## src/rtl/v_dma_pkg.sv

```systemverilog
// Shared AHB-Lite encodings and master state type
// for the DMA bus engine.
package v_dma_pkg;

  localparam logic [1:0] HTRANS_IDLE   = 2'b00;
  localparam logic [1:0] HTRANS_NONSEQ = 2'b10;
  localparam logic [1:0] HTRANS_SEQ    = 2'b11;

  localparam logic [2:0] HBURST_SINGLE = 3'b000;
  localparam logic [2:0] HBURST_INCR   = 3'b001;

  localparam logic [1:0] SIZE_BYTE = 2'd0;
  localparam logic [1:0] SIZE_HALF = 2'd1;
  localparam logic [1:0] SIZE_WORD = 2'd2;

  typedef enum logic [1:0] {
    ST_IDLE,
    ST_ADDR,
    ST_DRAIN,
    ST_ERR
  } mst_state_e;

endpackage

```

## src/rtl/v_ahb_beat_cnt.sv

```systemverilog
// Address-phase and data-phase beat counters
// with last-beat flags for one burst.
module v_ahb_beat_cnt #(
  parameter int LEN_W = 5
) (
  input  logic             clk,
  input  logic             rst_n,
  input  logic             load,
  input  logic [LEN_W-1:0] beats,
  input  logic             addr_step,
  input  logic             data_step,
  output logic             addr_last,
  output logic             data_last
);

  logic [LEN_W-1:0] total;
  logic [LEN_W-1:0] a_cnt;
  logic [LEN_W-1:0] d_cnt;

  always_ff @(posedge clk or negedge rst_n) begin
    if (!rst_n) begin
      total <= '0;
      a_cnt <= '0;
      d_cnt <= '0;
    end else if (load) begin
      total <= beats;
      a_cnt <= '0;
      d_cnt <= '0;
    end else begin
      if (addr_step) a_cnt <= a_cnt + 1'b1;
      if (data_step) d_cnt <= d_cnt + 1'b1;
    end
  end

  assign addr_last = (a_cnt == total - LEN_W'(1));
  assign data_last = (d_cnt == total - LEN_W'(1));

endmodule

```

## src/rtl/v_ahb_master.sv

```systemverilog
// AHB-Lite master: runs one channel burst command as
// pipelined transfers and moves data to/from the FIFO.
module v_ahb_master
  import v_dma_pkg::*;
#(
  parameter int BUFFER_SIZE = 4,
  parameter int LEN_W = $clog2(4*BUFFER_SIZE)+1
) (
  input  logic             clk,
  input  logic             areset,
  input  logic             cmd_rd_i,
  input  logic             cmd_wr_i,
  input  logic [31:0]      rd_addr_i,
  input  logic [31:0]      wr_addr_i,
  input  logic [LEN_W-1:0] len_i,
  input  logic [1:0]       size_i,
  input  logic             incr_i,
  output logic             next_o,
  output logic             last_o,
  output logic             last_write_o,
  output logic             resp_o,
  output logic             fifo_wr_o,
  output logic             fifo_rd_o,
  output logic [31:0]      fifo_wdata_o,
  input  logic [31:0]      fifo_rdata_i,
  output logic [1:0]       fifo_size_o,
  output logic [1:0]       fifo_offset_o,
  output logic [31:0]      haddr_o,
  output logic [1:0]       htrans_o,
  output logic             hwrite_o,
  output logic [2:0]       hsize_o,
  output logic [2:0]       hburst_o,
  output logic [31:0]      hwdata_o,
  input  logic [31:0]      hrdata_i,
  input  logic             hready_i,
  input  logic             hresp_i
);

  mst_state_e       state;
  logic [1:0]       size_q;
  logic             incr_q;
  logic             zero_q;
  logic             dp_valid;
  logic [1:0]       dp_off;
  logic             addr_last;
  logic             data_last;
  logic             cmd;
  logic             load;
  logic             addr_step;
  logic             data_step;
  logic             err;
  logic [LEN_W-1:0] beats_in;
  logic [31:0]      addr_nxt;
  logic             same_kb;

  assign cmd       = cmd_wr_i | cmd_rd_i;
  assign load      = (state == ST_IDLE) & cmd;
  assign beats_in  = len_i >> size_i;
  assign addr_step = (state == ST_ADDR) & hready_i;
  assign data_step = dp_valid & hready_i;
  assign err       = dp_valid & hresp_i & ~hready_i;
  assign addr_nxt  = incr_q ? haddr_o + (32'd1 << size_q) : haddr_o;
  assign same_kb   = (addr_nxt[31:10] == haddr_o[31:10]);

  assign fifo_wr_o     = data_step & ~hwrite_o;
  assign fifo_rd_o     = addr_step & hwrite_o;
  assign fifo_wdata_o  = hrdata_i & {32{fifo_wr_o}};
  assign fifo_size_o   = size_q;
  assign fifo_offset_o = dp_off;

  v_ahb_beat_cnt #(.LEN_W(LEN_W)) u_cnt (
    .clk       (clk),
    .rst_n     (areset),
    .load      (load),
    .beats     (beats_in),
    .addr_step (addr_step),
    .data_step (data_step),
    .addr_last (addr_last),
    .data_last (data_last)
  );

  // data phase of the beat accepted in the previous cycle
  always_ff @(posedge clk or negedge areset) begin
    if (!areset) begin
      dp_valid <= 1'b0;
      dp_off   <= 2'd0;
    end else if (err) begin
      dp_valid <= 1'b0;
    end else if (hready_i) begin
      dp_valid <= addr_step;
      if (addr_step) dp_off <= haddr_o[1:0];
    end
  end

  always_ff @(posedge clk or negedge areset) begin
    if (!areset) begin
      state        <= ST_IDLE;
      size_q       <= 2'd0;
      incr_q       <= 1'b0;
      zero_q       <= 1'b0;
      next_o       <= 1'b0;
      last_o       <= 1'b0;
      last_write_o <= 1'b0;
      resp_o       <= 1'b0;
      haddr_o      <= '0;
      htrans_o     <= HTRANS_IDLE;
      hwrite_o     <= 1'b0;
      hsize_o      <= 3'd0;
      hburst_o     <= HBURST_SINGLE;
      hwdata_o     <= '0;
    end else begin
      next_o       <= 1'b0;
      last_o       <= 1'b0;
      last_write_o <= 1'b0;
      resp_o       <= 1'b0;
      unique case (state)
        ST_IDLE: begin
          if (cmd) begin
            hwrite_o <= cmd_wr_i;
            haddr_o  <= cmd_wr_i ? wr_addr_i : rd_addr_i;
            hsize_o  <= {1'b0, size_i};
            hburst_o <= incr_i ? HBURST_INCR : HBURST_SINGLE;
            size_q   <= size_i;
            incr_q   <= incr_i;
            if (beats_in == '0) begin
              zero_q <= 1'b1;
              next_o <= 1'b1;
              state  <= ST_DRAIN;
            end else begin
              zero_q   <= 1'b0;
              htrans_o <= HTRANS_NONSEQ;
              state    <= ST_ADDR;
            end
          end
        end
        ST_ADDR: begin
          if (err) begin
            htrans_o <= HTRANS_IDLE;
            resp_o   <= 1'b1;
            state    <= ST_ERR;
          end else if (hready_i) begin
            if (hwrite_o) hwdata_o <= fifo_rdata_i;
            if (addr_last) begin
              htrans_o <= HTRANS_IDLE;
              next_o   <= 1'b1;
              state    <= ST_DRAIN;
            end else begin
              haddr_o  <= addr_nxt;
              htrans_o <= (incr_q && same_kb) ? HTRANS_SEQ
                                              : HTRANS_NONSEQ;
            end
          end
        end
        ST_DRAIN: begin
          if (err) begin
            resp_o <= 1'b1;
            state  <= ST_ERR;
          end else if (zero_q || (hready_i && data_last)) begin
            last_o       <= ~hwrite_o;
            last_write_o <= hwrite_o;
            state        <= ST_IDLE;
          end
        end
        ST_ERR: begin
          if (hready_i) state <= ST_IDLE;
        end
        default: state <= ST_IDLE;
      endcase
    end
  end

endmodule
```

## config.mk

```make
export PLATFORM = asap7
export DESIGN_NAME = v_ahb_master
export DESIGN_NICKNAME = d
export VERILOG_FILES = /design/src/rtl/v_dma_pkg.sv /design/src/rtl/v_ahb_beat_cnt.sv /design/src/rtl/v_ahb_master.sv
export SDC_FILE = /design/constraint.sdc
export NUM_CORES = 1
export LEC_CHECK = 0
export BUFFER_PORTS_ARGS = -buffer_cell BUFx4_ASAP7_75t_R
export CAP_MARGIN = 20
export CORE_MARGIN = 1.5
export CORE_UTILIZATION = 40
export CORNER = BC
export DETAILED_ROUTE_END_ITERATION = 8
export GPL_ROUTABILITY_DRIVEN = 0
export PLACE_DENSITY = 0.67
export SKIP_LAST_GASP = 1
export SLEW_MARGIN = 20
export SYNTH_ARGS = -nofsm -noshare
export SYNTH_HDL_FRONTEND = slang
export SYNTH_HIERARCHICAL = 1
export SYNTH_MINIMUM_KEEP_SIZE = 0
export SYNTH_SLANG_ARGS = --single-unit
```

## constraint.sdc

```tcl
# times in ps, capacitances in fF
create_clock -name clk -period 370 [get_ports clk]
set_input_delay 92.5 -clock clk [delete_from_list [all_inputs] [get_ports clk]]
set_output_delay 92.5 -clock clk [all_outputs]
set_load 1 [all_outputs]
```

**Word-level counts from Yosys, hierarchy flattened**

Index checks and enable logic that the tools add are counted.

- Register bits: 98
- Latch bits: 0
- Bits in writable memories: 0
- ROM bits: 0
- Bits of input ports: 142
- Word-level logic and storage cells: 114
- Memories: 0

- $add $sub $neg: 4
- Multipliers: 0
- Divide/modulo/power cells: 0
- $lt $le $gt $ge: 0
- Eq/ne operators: 16
- Shift-type cells: 2
- Multiplexer cells: 44
- Bitwise gates (word level): 12
- Reductions and logical operators: 17

Operator list:

| kind | count |
|---|---|
| 2-to-1 mux 32 bit | 6 |
| case mux 32 bit (2 select lines) | 1 |
| adder 32 bit | 1 |
| AND 32 bit | 1 |
| << shifter 1 x 2 -> 32 bit, first input constant | 1 |
| 2-to-1 mux 2 bit | 13 |
| == test 22 bit | 1 |
| 2-to-1 mux 5 bit | 4 |
| 2-to-1 mux 1 bit | 17 |
| != test 2 bit, second input constant | 7 |
| adder 5 x 1 -> 5 bit, second input constant | 2 |
| == test 5 bit | 2 |
| AND reduction 5 bit | 2 |
| != test 3 bit, second input constant | 3 |
| case mux 2 bit (4 select lines) | 1 |
| AND reduction 4 bit | 2 |
| nonzero test 2 bit | 4 |
| AND 1 bit | 7 |
| AND reduction 6 bit | 1 |
| zero test 5 bit | 1 |
| >> shifter 5 x 2 -> 5 bit | 1 |
| subtractor 5 x 1 -> 5 bit, second input constant | 1 |
| == test 2 bit, second input constant | 2 |
| case mux 2 bit (2 select lines) | 1 |
| 10 further kinds | 13 |

**Logic depth before layout (Yosys ltp)**

Gate-level depths: netlist of the first run.

- Depth in word-level cells: 10
- Gate-level depth with buffers: 11

**Hierarchy**

The synthesis of the first run kept the hierarchy.

By module, submodules not included:

| module | instances | cells each | area each (um^2) | seq. area each (um^2) |
|---|---|---|---|---|
| v_ahb_master | 1 | 655 | 82.202 | 30.326 |
| v_ahb_beat_cnt | 1 | 93 | 13.297 | 5.686 |

**Least setup slack after synthesis of the first run**

Ideal clock, no wire load.

- Kind: input port to output port
- From: in hready_i
- To: out fifo_rd_o
- Data arrival time: 204.8 ps
- Required time: 277.5 ps
- Slack: 72.7 ps
- Cell stages on the path: 6
- Cell sequence: BUFx6f -> INVx2 -> OR3x1 -> OR2x2 -> INVx1 -> BUFx2

- Word-level cells in the longest chain between the ends: 2

Ends and longest elaborated chain:

| item | line | RTL |
|---|---|---|
| start: declaration | v_ahb_master.sv:35 | `input logic hready_i,` |
| AND 1 bit | v_ahb_master.sv:59 | `assign addr_step = (state == ST_ADDR) & hready_i;` |
| AND 1 bit | v_ahb_master.sv:66 | `assign fifo_rd_o = addr_step & hwrite_o;` |
| end: declaration | v_ahb_master.sv:23 | `output logic fifo_rd_o,` |

Every way passes these cells.

**Worst setup path in the final report of the first run**

- From: reg state[1]
- To: out fifo_rd_o

- Word-level cells in the longest chain between the ends: 3

Ends and longest elaborated chain:

| item | line | RTL |
|---|---|---|
| start: declaration | v_ahb_master.sv:39 | `mst_state_e state;` |
| start signal: assignment | v_ahb_master.sv:97 | `state <= ST_IDLE;` |
| start signal: assignment | v_ahb_master.sv:128 | `state <= ST_DRAIN;` |
| start signal: assignment | v_ahb_master.sv:132 | `state <= ST_ADDR;` |
| == test 2 x 1 -> 1 bit | v_ahb_master.sv:59 |  |
| AND 1 bit | v_ahb_master.sv:59 |  |
| AND 1 bit | v_ahb_master.sv:66 |  |

Every way passes these cells.

==> impl_metrics.csv, run 1 <==
group,metric,value,unit
run_status,status,"complete, no violations",
sta,worst_slew_pin_slew,144,ps
synthesis,yosys_warnings,33,
finish,drive_gt1_share,44.5,%
floorplan,core,233,sq um
clock_network,clkSlewWorstSetupHoldPaths,23,ps
finish,num_antenna_cells,0,
synthesis,yosysSeqAreaShare,37.7,%
clock_network,clkLatencyLatePin,51,ps
synthesis,yosysTopAreaCellShare,37.7,%
floorplan,die_y,18.5,microns
synthesis,yosys_register_bits,95,
route,m2_length,1040,microns
worst_setup_path,path_delay_family,"flip-flops",
worst_setup_path,path_max_fanout,15,
clock_network,cts_tree,"built",
worst_setup_path,worstSetupPathType,"flop to output pin",
worst_setup_path,path_cells,"INVx1 > OR3x1 > OR2x2 > INVx1 > BUFx4",
synthesis,synth_area_per_cell,0.128,sq um
route,postRouteAntennaNets,0,
place,dp_worst_setup_slack,53.1,ps
global_routing,grt-ovfl-total,0,
global_routing,grt_usage,9.58,%
global_routing,grt_start_max_net_pins,96,
sta,final_hold_viol_count,0,
sta,setup_tns,0,ps
worst_setup_path,slowest_delay,77,ps
route,wl,2770,microns
synthesis,yosys.area.top_type,"DFFASRHQNx1",
route,drtPass1Iterations,4,
route,via_count,8270,
floorplan,row_count,56,
sta,drv_slew,0,
clock_network,cts_made_buffers,9,
global_routing,grt_pass1_wl,4210,microns
sta,finalSetupViolCount,0,
sta,finClkSkew,4.53,ps
clock_network,cts_setup_buffers,0,
global_routing,grt_pass1_vias,7469,
route,wl_per_cell,2.35,microns
worst_setup_path,crit_top_cell,"INVx1",
place,dpl.hpwl,2190,microns
sta,final.period_utilization,94.6,%
place,dp.cells,1165,
finish,fin_cells,1182,
floorplan,die_area,340,sq um
power_and_ir_drop,ir_worst_vdd,5100,uV
run,cap_violations,0,
clock_network,cts-root-buf,"BUFx4",
worst_setup_path,cpMaxStageDelayCell,"DFFASRHQNx1",
synthesis,synthCells,748,
clock_network,ctsHoldBuffers,0,
sta,maxSlewHeadroom,55.0,%
hold_path,hp-class,"flop to flop",
power_and_ir_drop,cellPowerDensity,19700,mW/mm^2
clock_network,clock_tree.buffer_depth,2,
clock_network,cts_num_sinks,95,
power_and_ir_drop,leakage,0.0702,uW
worst_setup_path,required,278,ps
route,avgViaCountPerCell,7.00,
route,drt_iter0_markers,234,
place,io_buffer_count,253,
worst_setup_path,cp.arrival,258,ps
sta,period_needed,350,ps
sta,holdWs,40.1,ps
finish,fin_nets,1207,
worst_setup_path,cp.buffers_inverters,3,
synthesis,syn-cell-area,95.5,sq um
synthesis,synth_area_leaders,"DFFASRHQNx1 38%, AND2x2 11%, AO21x1 8.3%",
floorplan,io_pins,257,
worst_setup_path,endpoint_kind,"output pin",
floorplan,die_x,18.5,microns
route,drc,0,
clock_network,cts_max_level,3,
floorplan,initial_core_util,41.0,%
clock_network,postCtsResizedCells,0,
synthesis,synth_cell_types,43,
sta,max_freq,2.86,GHz
worst_setup_path,cp-start-kind,"flop",
finish,area_growth,33.6,%
route,dr_wl_m3,1230,microns
sta,fin_ws,19.9,ps
sta,rsz0062_at_grt,"no",
route,wl_m4,328,microns
layer usage:
metal | track usage [%] | vias to the layer above
M1 | - | 3091
M2 | 22.2 | 4400
M3 | 17.8 | 619
M4 | 3.23 | 158
M5 | 3.92 | 2
M6 | 0 | 0
M7 | 0 | -
per-stage QoR:
step / util, % / area, sq um / power (uW)
2_1_floorplan: - / 99.7 / 1880
3_3_place_gp: 53.9 / 125 / 2290
3_5_place_dp: 53.9 / 125 / 2300
4_1_cts: 54.7 / 127 / 2530
5_1_grt: 54.8 / 128 / 2620
6_report: 54.8 / 128 / 2520
flip-flops by register name, summed over array words and instances, names as in the netlist, 2 cells and up:
register / flops
haddr_o: 32
hwdata_o: 32
u_cnt/a_cnt: 5
u_cnt/d_cnt: 5
u_cnt/total: 5
fifo_offset_o: 2
fifo_size_o: 2
htrans_o: 2
state: 2
final timing paths:
check / depth (start not counted) / to / slack, ps / from
setup / recovery: 5 / fifo_rd_o / 20 / state[1]$_DFFE_PN0P_
hold / removal: 1 / htrans_o[1]$_DFFE_PN0P_ / 40 / htrans_o[1]$_DFFE_PN0P_
setup reg to reg: 9 / haddr_o[8]$_DFFE_PN0P_ / 49 / u_cnt/total[2]$_DFFE_PN0P_
hold reg to reg: 1 / htrans_o[1]$_DFFE_PN0P_ / 40 / htrans_o[1]$_DFFE_PN0P_
max in group asynchronous: 2 / hwdata_o[0]$_DFFE_PN0P_ / 231 / areset
min in group asynchronous: 1 / haddr_o[3]$_DFFE_PN0P_ / 45 / areset
Yosys cell counts, drive strengths merged:
| cell | n |
|---|---|
| AND2 | 115 |
| INV | 101 |
| DFFASRHQN | 95 |
| AO21 | 91 |
| BUF | 50 |
| NAND2 | 29 |
| AND3 | 27 |
| OR3 | 27 |
| OA21 | 26 |
| OR4 | 24 |
| OR2 | 21 |
| NOR2 | 14 |
| OR5 | 13 |
| AOI21 | 12 |
| AOI22 | 11 |
| OA211 | 11 |
| AO32 | 10 |
| AO221 | 9 |
| OAI21 | 9 |
| XNOR2 | 7 |
| AO22 | 6 |
| OA22 | 6 |
| AND4 | 4 |
| AOI211 | 4 |
| NOR3 | 4 |
| OAI22 | 4 |
| XOR2 | 4 |
| AO211 | 3 |
| AOI221 | 3 |
| OA33 | 3 |
| TIEHI | 2 |
| AO222 | 1 |
| NAND3 | 1 |
| TIELO | 1 |
kinds of logic after synthesis:
group / Yosys count / share of synthesized area, %
compound gates: 209 / 24.4
xor+xnor: 11 / 1.88
buf+inv: 151 / 8.93
flops: 95 / 37.7
simple gates: 279 / 26.9
other cells: 3 / 0.137
cell type report:
type,count,area (sq um)
Clock inverter,6,0.816
Fill cell,1319,105
Tie cell,98,4.29
Timing Repair Buffer,261,26.9
Multi-Input combinational cell,499,50.8
Tap cell,112,3.27
Clock buffer,10,1.09
Inverter,101,4.45
Sequential cell,95,36.0
layout by cell type (no fill, tap or decap), types with 26 or more instances in the layout:
cell type      n
OR3x1         27
INVx1         99
BUFx4        262
NAND2x1       29
DFFASRHQNx1   95
AO21x1        91
TIEHIx1       95
OA21x2        26
AND3x1        26
AND2x2       115
report_power, final:
| part | internal (uW) | total [uW] | switching [uW] |
|---|---|---|---|
| logic | 817 | 1510 | 689 |
| registers | 593 | 780 | 186 |
| clock network | 84.1 | 234 | 150 |
Note: power is estimated with default switching activity, not from simulation.
==> run 2: changes to the inputs <==
Settings changed: CORE_MARGIN 1.5 to 1.
==> impl_metrics.csv, run 2 (synthesized netlist as in run 1, its figures left out) <==
group,metric,value,unit
worst_setup_path,endpoint_kind,"output pin",
sta,finClkSkew,4.89,ps
sta,worst_slew_pin_slew,146,ps
worst_setup_path,worstSetupPathType,"flop to output pin",
floorplan,core,233,sq um
global_routing,grt-ovfl-total,0,
finish,area_growth,33.7,%
finish,final_cell_mix,"262 x BUFx4, 115 x AND2x2, 99 x INVx1",
power_and_ir_drop,p_sw,1020,uW
clock_network,cts_setup_buffers,0,
floorplan,row_count,56,
finish,reg_top3,"haddr_o (32), hwdata_o (32)",
clock_network,clock_tree.buffer_depth,2,
clock_network,postCtsResizedCells,0,
clock_network,ctsHoldBuffers,0,
sta,final.period_utilization,94.0,%
route,drtPass1Iterations,4,
floorplan,initial_core_util,41.0,%
sta,drv_slew,0,
route,dr_wl_m3,1190,microns
worst_setup_path,cp.buffers_inverters,3,
place,io_buffer_count,253,
finish,final_common_cell,"BUFx4",
floorplan,die_y,17.5,microns
global_routing,grt_usage,10.2,%
route,m2_length,950,microns
sta,setup_tns,0,ps
route,drt_iter0_markers,157,
power_and_ir_drop,cellPowerDensity,19700,mW/mm^2
route,wl_m4,308,microns
global_routing,grt_start_max_net_pins,96,
clock_network,cts_made_buffers,9,
clock_network,cts-root-buf,"BUFx4",
power_and_ir_drop,clkPwrFrac,8.7,%
clock_network,cts_num_sinks,95,
power_and_ir_drop,p_int,1490,uW
global_routing,grt_pass1_wl,3980,microns
sta,maxSlewHeadroom,54.4,%
worst_setup_path,slowest_delay,77,ps
sta,max_freq,2.87,GHz
route,via_count,8243,
sta,period_needed,348,ps
route,wl_per_cell,2.21,microns
finish,fin_nets,1210,
sta,final_hold_viol_count,0,
power_and_ir_drop,pwr-share-seq,30.7,%
worst_setup_path,cpMaxStageDelayCell,"DFFASRHQNx1",
worst_setup_path,path_max_fanout,15,
finish,drive_gt1_share,44.6,%
power_and_ir_drop,ir_worst_vdd,5210,uV
floorplan,die_x,17.5,microns
worst_setup_path,path_cells,"INVx1 > OR3x1 > OR2x2 > INVx1 > BUFx4",
clock_network,clkSlewWorstSetupHoldPaths,22,ps
worst_setup_path,cp.arrival,255,ps
clock_network,cts_tree,"built",
floorplan,die_area,305,sq um
sta,finalSetupViolCount,0,
worst_setup_path,cp-start-kind,"flop",
finish,utilization,54.9,%
global_routing,grt_pass1_vias,7506,
worst_setup_path,crit_top_cell,"INVx1",
clock_network,clkLatencyLatePin,51,ps
sta,rsz0062_at_grt,"no",
finish,num_antenna_cells,0,
worst_setup_path,path_delay_family,"flip-flops",
floorplan,io_pins,257,
run_status,status,"complete, no violations",
worst_setup_path,required,278,ps
clock_network,cts_max_level,3,
route,drc,0,
run,cap_violations,0,
route,postRouteAntennaNets,0,
power_and_ir_drop,leakage,0.0702,uW
power_and_ir_drop,swShare,40.5,%
route,wl,2620,microns
place,dpl.hpwl,2030,microns
route,avgViaCountPerCell,6.96,
hold_path,hp-class,"flop to flop",
power_and_ir_drop,pwr-share-comb,60.6,%
-- run 2: changes by cell type in the layout (fill, tap and decap cells not counted), sizes merged --
cell,before,now
BUF,271,274
-- run 2: stage by stage --
step | cell area (sq um) | total power [uW] | worst slack, ps | hold slack [ps] | instances
2_1_floorplan | 99.7 | 1880 | 72.7 | 38.1 | 843
3_3_place_gp | 126 | 2300 | 52.1 | 39.5 | 1168
3_5_place_dp | 126 | 2300 | 50.2 | 39.7 | 1168
4_1_cts | 127 | 2520 | 20.6 | 39.9 | 1184
5_1_grt | 128 | 2600 | 8.85 | 41.1 | 1185
6_report | 128 | 2510 | 22.0 | 39.6 | 1185
-- run 2: power groups by stage --
stage / clock network, uW / registers (uW) / logic (uW)
final: 218 / 772 / 1520
after global placement: 0 / 782 / 1510
after detailed placement: 0 / 782 / 1520
after floorplan: 0 / 732 / 1140
after CTS: 223 / 771 / 1520
after global routing: 234 / 784 / 1590
-- run 2: area by class of cell --
class                           instances  area [sq um]
Fill cell                            1309           105
Timing Repair Buffer                  264          27.1
Tap cell                              112          3.27
Clock buffer                           10         0.991
Sequential cell                        95          36.0
Multi-Input combinational cell        499          50.8
Tie cell                               98          4.29
Inverter                              101          4.45
Clock inverter                          6         0.758
-- run 2: worst paths after layout --
path | start | endpoint | slack, ps | cells after the start
max reg2reg | u_cnt/total[2]$_DFFE_PN0P_ | haddr_o[30]$_DFFE_PN0P_ | 43 | 9
min | htrans_o[1]$_DFFE_PN0P_ | htrans_o[1]$_DFFE_PN0P_ | 40 | 1
min reg2reg | htrans_o[1]$_DFFE_PN0P_ | htrans_o[1]$_DFFE_PN0P_ | 40 | 1
max in group asynchronous | areset | hwdata_o[10]$_DFFE_PN0P_ | 249 | 2
min in group asynchronous | areset | haddr_o[2]$_DFFE_PN0P_ | 49 | 1
max | state[1]$_DFFE_PN0P_ | fifo_rd_o | 22 | 5
-- run 2: layer usage --
layer / share of wire (%) / vias to the layer above / global-route usage, %
M2: 36 / 4375 / 23.8
M6: 0.038 / 0 / 0
M4: 12 / 166 / 3.08
M7: 0 / - / 0
M3: 45 / 603 / 19.2
M1: - / 3095 / -
M5: 6.4 / 4 / 4.25
